--- src/rtl/enum_coef_dbuf.sv ---
// Double-buffered FIR coefficient store: serial load into a shadow bank,
// single-cycle commit into the active bank read by the MAC array.
module enum_coef_dbuf #(
  parameter int TAPS       = 100,
  parameter int COEF_WIDTH = 12,
  parameter int CNT_WIDTH  = 8
) (
  input  logic                       clk,
  input  logic                       nGrst,
  input  logic                       clkEn,
  input  logic                       rstn,
  input  logic [COEF_WIDTH-1:0]      coefi,
  input  logic                       coefi_valid,
  input  logic                       load_start,
  input  logic                       commit,
  input  logic                       clr_err,
  output logic [TAPS*COEF_WIDTH-1:0] flat_coefo,
  output logic [CNT_WIDTH-1:0]       load_cnt,
  output logic                       coef_ready,
  output logic                       commit_done,
  output logic                       err_ovf,
  output logic                       err_unf
);

  typedef enum logic [1:0] {IDLE, LOADING, FULL} state_t;

  localparam logic [CNT_WIDTH-1:0] TAPS_C = CNT_WIDTH'(TAPS);

  state_t                state, state_nxt;
  logic [CNT_WIDTH-1:0]  cnt_nxt;
  logic [CNT_WIDTH-1:0]  cnt_inc;
  logic                  shift_en;
  logic                  copy_en;
  logic                  done_nxt;
  logic                  ovf_set;
  logic                  unf_set;
  logic [COEF_WIDTH-1:0] shadow [TAPS];

  assign cnt_inc    = load_cnt + 1'b1;
  assign coef_ready = (state == FULL);

  // Priority: load_start > commit > coefi_valid; the winner consumes the cycle.
  always_comb begin
    state_nxt = state;
    cnt_nxt   = load_cnt;
    shift_en  = 1'b0;
    copy_en   = 1'b0;
    done_nxt  = 1'b0;
    ovf_set   = 1'b0;
    unf_set   = 1'b0;
    if (load_start) begin
      state_nxt = IDLE;
      cnt_nxt   = '0;
    end else if (commit) begin
      if (state == FULL) begin
        copy_en   = 1'b1;
        done_nxt  = 1'b1;
        cnt_nxt   = '0;
        state_nxt = IDLE;
        ovf_set   = coefi_valid;
      end else begin
        unf_set = 1'b1;
      end
    end else if (coefi_valid) begin
      if (state == FULL) begin
        ovf_set = 1'b1;
      end else begin
        shift_en  = 1'b1;
        cnt_nxt   = cnt_inc;
        state_nxt = (cnt_inc == TAPS_C) ? FULL : LOADING;
      end
    end
  end

  always_ff @(posedge clk or negedge nGrst) begin
    if (!nGrst) begin
      state       <= IDLE;
      load_cnt    <= '0;
      commit_done <= 1'b0;
      err_ovf     <= 1'b0;
      err_unf     <= 1'b0;
      flat_coefo  <= '0;
      for (int unsigned i = 0; i < TAPS; i++) shadow[i] <= '0;
    end else if (clkEn) begin
      if (!rstn) begin
        state       <= IDLE;
        load_cnt    <= '0;
        commit_done <= 1'b0;
        err_ovf     <= 1'b0;
        err_unf     <= 1'b0;
        flat_coefo  <= '0;
        for (int unsigned i = 0; i < TAPS; i++) shadow[i] <= '0;
      end else begin
        state       <= state_nxt;
        load_cnt    <= cnt_nxt;
        commit_done <= done_nxt;
        err_ovf     <= ovf_set | (err_ovf & ~clr_err);
        err_unf     <= unf_set | (err_unf & ~clr_err);
        if (shift_en) begin
          shadow[0] <= coefi;
          for (int unsigned i = 1; i < TAPS; i++) shadow[i] <= shadow[i-1];
        end
        if (copy_en) begin
          for (int unsigned i = 0; i < TAPS; i++)
            flat_coefo[COEF_WIDTH*i +: COEF_WIDTH] <= shadow[i];
        end
      end
    end
  end

endmodule

--- config.mk ---
export PLATFORM = asap7
export DESIGN_NAME = enum_coef_dbuf
export DESIGN_NICKNAME = d
export VERILOG_FILES = /design/src/rtl/enum_coef_dbuf.sv
export SDC_FILE = /design/constraint.sdc
export NUM_CORES = 2
export LEC_CHECK = 0
export BUFFER_PORTS_ARGS = -buffer_cell BUFx4_ASAP7_75t_R
export CAP_MARGIN = 30
export CORE_UTILIZATION = 40
export CORNER = TC
export CTS_CLUSTER_DIAMETER = 10
export DETAILED_ROUTE_END_ITERATION = 10
export GPL_TIMING_DRIVEN = 0
export MAX_ROUTING_LAYER = M5
export PLACE_DENSITY_LB_ADDON = 0.15
export SETUP_SLACK_MARGIN = 10.0
export SYNTH_ARGS = -nofsm -noshare
export SYNTH_HDL_FRONTEND = slang
export SYNTH_SLANG_ARGS = --single-unit
--- constraint.sdc ---
# times in ps, capacitances in fF
create_clock -name clk -period 320 [get_ports clk]
set_input_delay 64 -clock clk [delete_from_list [all_inputs] [get_ports clk]]
set_output_delay 64 -clock clk [all_outputs]
set_load 5 [all_outputs]
==> results.txt <==
layout cell share with drive strength beyond 1: 19.7%
Post-Route Skew: 12.0 ps
Final Setup Violations: 1945
dpl cell area: 0.00171 sq mm
Sink Count: 2413
# fillers: 17.5k
DR iter-0 viols: 2858
NumNets Final: 11.9k
First-pass DRT Iterations: 6
Ports: 1232
CTS Buf Count: 142
gpl congestion: 0.670
Die ar.: 0.00386 sq mm
final wirelength: 41600 um
FF-to-FF path depth: 9
via count: 99.1k
Reg clk slew, reported paths: 19 ps
CP max FO: 10
Design Area, Final: 0.00182 sq mm
count of final hold-check violations: 0
Synth Area per Inst: 0.183 sq um
final period demand of the worst path: 359 ps
final period utilization: 112%
Final Max Tran Viols: 0
largest net degree at the start of global routing: 134
combinational share of power: 8.4%
Setup CP Type: register to register
core box area: 0.00360 sq mm
R2R setup slack: -39 ps
sequential area share after synthesis: 63.2%
Min-Delay Path Class: input pin to async pin
placed cells: 12.2k
Arr. time, crit path: 455 ps
switching share of power: 29.4%
element type at the critical path end: register
gr usage total: 16.1%
IO Port Bufs: 1230
leakage power: 1420 nW
most frequent cells in the layout: DFFASRHQNx1 (2413), TIEHIx1 (2413), OAI22x1 (1258), INVx1 (1228), BUFx4 (1227)
cell-internal power: 10.0 mW
Synth Register Bits: 2413
failing checks: negative setup slack
Final Worst Setup Slack: -39.1 ps
CTS tree: done
Clk pwr share: 57.8%
Rows: 222
Ys Warns: 1
Skew-Pair Late Insertion Delay: 124 ps
Die Width: 62.1 um
reg2reg start: state[0]
non-filler instance count after layout: 12.7k
antenna cells: 0
Yosys cell types: 27
# DRC: 0
first-pass GRT wire length: 58800 um
CTS max path bufs: 4
reported max-cap violation count: 0
DR WL/cell: 3.29 um
Startpoint Class: register
clk root buf: BUFx16f
Max Freq: 2.78 GHz
Syn Std Cell Area: 0.00145 sq mm
P per Cell Area: 7800 mW/mm^2
Seq pwr share: 33.7%
FF-to-FF End: flat_coefo[408]
Post-DP HPWL: 31400 um
Via density: 7.83
Post-DRT Antenna Nets: 0
initial core utilization: 40.2%
total gr overflow: 0
RSZ-0062 raised after global routing: true
Max H-tree Level: 4
Area growth, synth to finish: 26.0%
worst-margin pin slew: 256 ps
vias in the first global route: 85.9k
Slew HR: 20.0%
die height: 62.1 um
outcome: complete, but fails checks
synthesized netlist cell count: 7894
Max IR drop VDD: 6.65 mV
worst path required time: 416 ps
setup TNS: -32848 ps
net load switching power: 4.17 mW
==> cell families (layout without fill, tap and decap cells) <==
logic type | count (synthesis) | in the layout | synth area share, %
buffers and inverters | 1894 | 3578 | 7.67
AOI/OAI and AO/OA | 2428 | 2428 | 22.1
and+or+nand+nor | 1158 | 1158 | 7.02
other | 1 | 2413 | 0.00302
DFF | 2413 | 2413 | 63.2
==> cell usage after synthesis (all sizes together) <==
cell type / count / share of area [%]
OAI22: 1258 / 13
AOI21: 3 / 0.024
AO21: 23 / 0.14
TIEHI: 1 / 0.0030
NAND2: 2 / 0.016
OR4: 4 / 0.028
DFFASRHQN: 2413 / 63
AND2: 4 / 0.024
OR3: 1121 / 6.8
AO221: 1 / 0.010
OA21: 1 / 0.0071
OAI21: 1125 / 9.1
AO32: 15 / 0.12
AND4: 3 / 0.021
OA211: 2 / 0.016
NOR2: 7 / 0.046
INV: 1232 / 3.7
BUF: 662 / 3.9
AND3: 17 / 0.10
==> timing repair <==
action                                  4_1_cts  5_1_grt
pin swaps                                    44       40
endpoints found under the setup margin     4464     4396
setup buffers                                24       29
cloned                                       37       29
hold buffers                                 69        0
endpoints found under the hold margin       255        0
==> cell type report <==
type	instances	area [sq um]	area share [%]
inverter	1232	53.9	2.96
multi-input combinational	3586	421	23.1
tie	2413	106	5.79
clock buffer	202	69.8	3.83
sequential	2413	915	50.2
timing repair buffer	1440	166	9.12
clock inverter	44	5.90	0.324
buffer	660	66.6	3.65
tap	668	19.5	1.07
==> critical path: stages (launching register included) <==
cell         delay (ps)
DFFASRHQNx1          63
INVx2                16
OR4x1                40
AO21x1               26
BUFx10               26
BUFx6f               23
BUFx2                36
BUFx3                38
OR3x1                41
OAI21x1              11
==> registers in the layout (all words and copies together), names as in the netlist <==
| register | flops |
|---|---|
| shadow | 1200 |
| err_unf | 1 |
| state | 2 |
| load_cnt | 8 |
| flat_coefo | 1200 |
| err_ovf | 1 |
| commit_done | 1 |
==> power by group through the flow <==
stage / registers [mW] / logic, mW / clock network [mW]
after floorplan: 4.92 / 0.703 / 0
after global placement: 4.92 / 0.924 / 0
after detailed placement: 4.93 / 1.02 / 0
after CTS: 4.80 / 1.11 / 8.28
after global routing: 4.79 / 1.26 / 8.54
final: 4.80 / 1.20 / 8.22
==> through the flow <==
stage	power (mW)	hold slack [ps]	setup slack, ps	utilization (%)
2_1_floorplan	5.63	42.8	19.4	-
3_3_place_gp	5.85	56.5	-2462	47.1
3_5_place_dp	5.94	56.5	-309	47.4
4_1_cts	14.2	0.112	-33.9	50.2
5_1_grt	14.6	0.531	-49.8	50.6
6_report	14.2	11.8	-39.1	50.6
==> how the worst max path moves through the flow <==
stage          slack, ps  cells past startpoint          endpoint     start
2_1_floorplan         19                      9  flat_coefo[1000]  state[0]
3_3_place_gp       -2462                      1   flat_coefo[641]     nGrst
3_5_place_dp        -309                      8   flat_coefo[634]     nGrst
4_1_cts              -34                      9   flat_coefo[892]  state[0]
5_1_grt              -50                      9   flat_coefo[911]  state[0]
6_report             -39                      9   flat_coefo[408]  state[0]
==> layer usage <==
metal	routed length (um)	GRT usage (%)	vias to the layer above
M2	15000	29.6	58600
M6	0	-	0
M5	1260	2.39	0
M3	20100	24.3	7199
M4	5330	4.90	992
M1	-	-	32300
M7	0	-	-
Power figures use the tool's default switching activity.
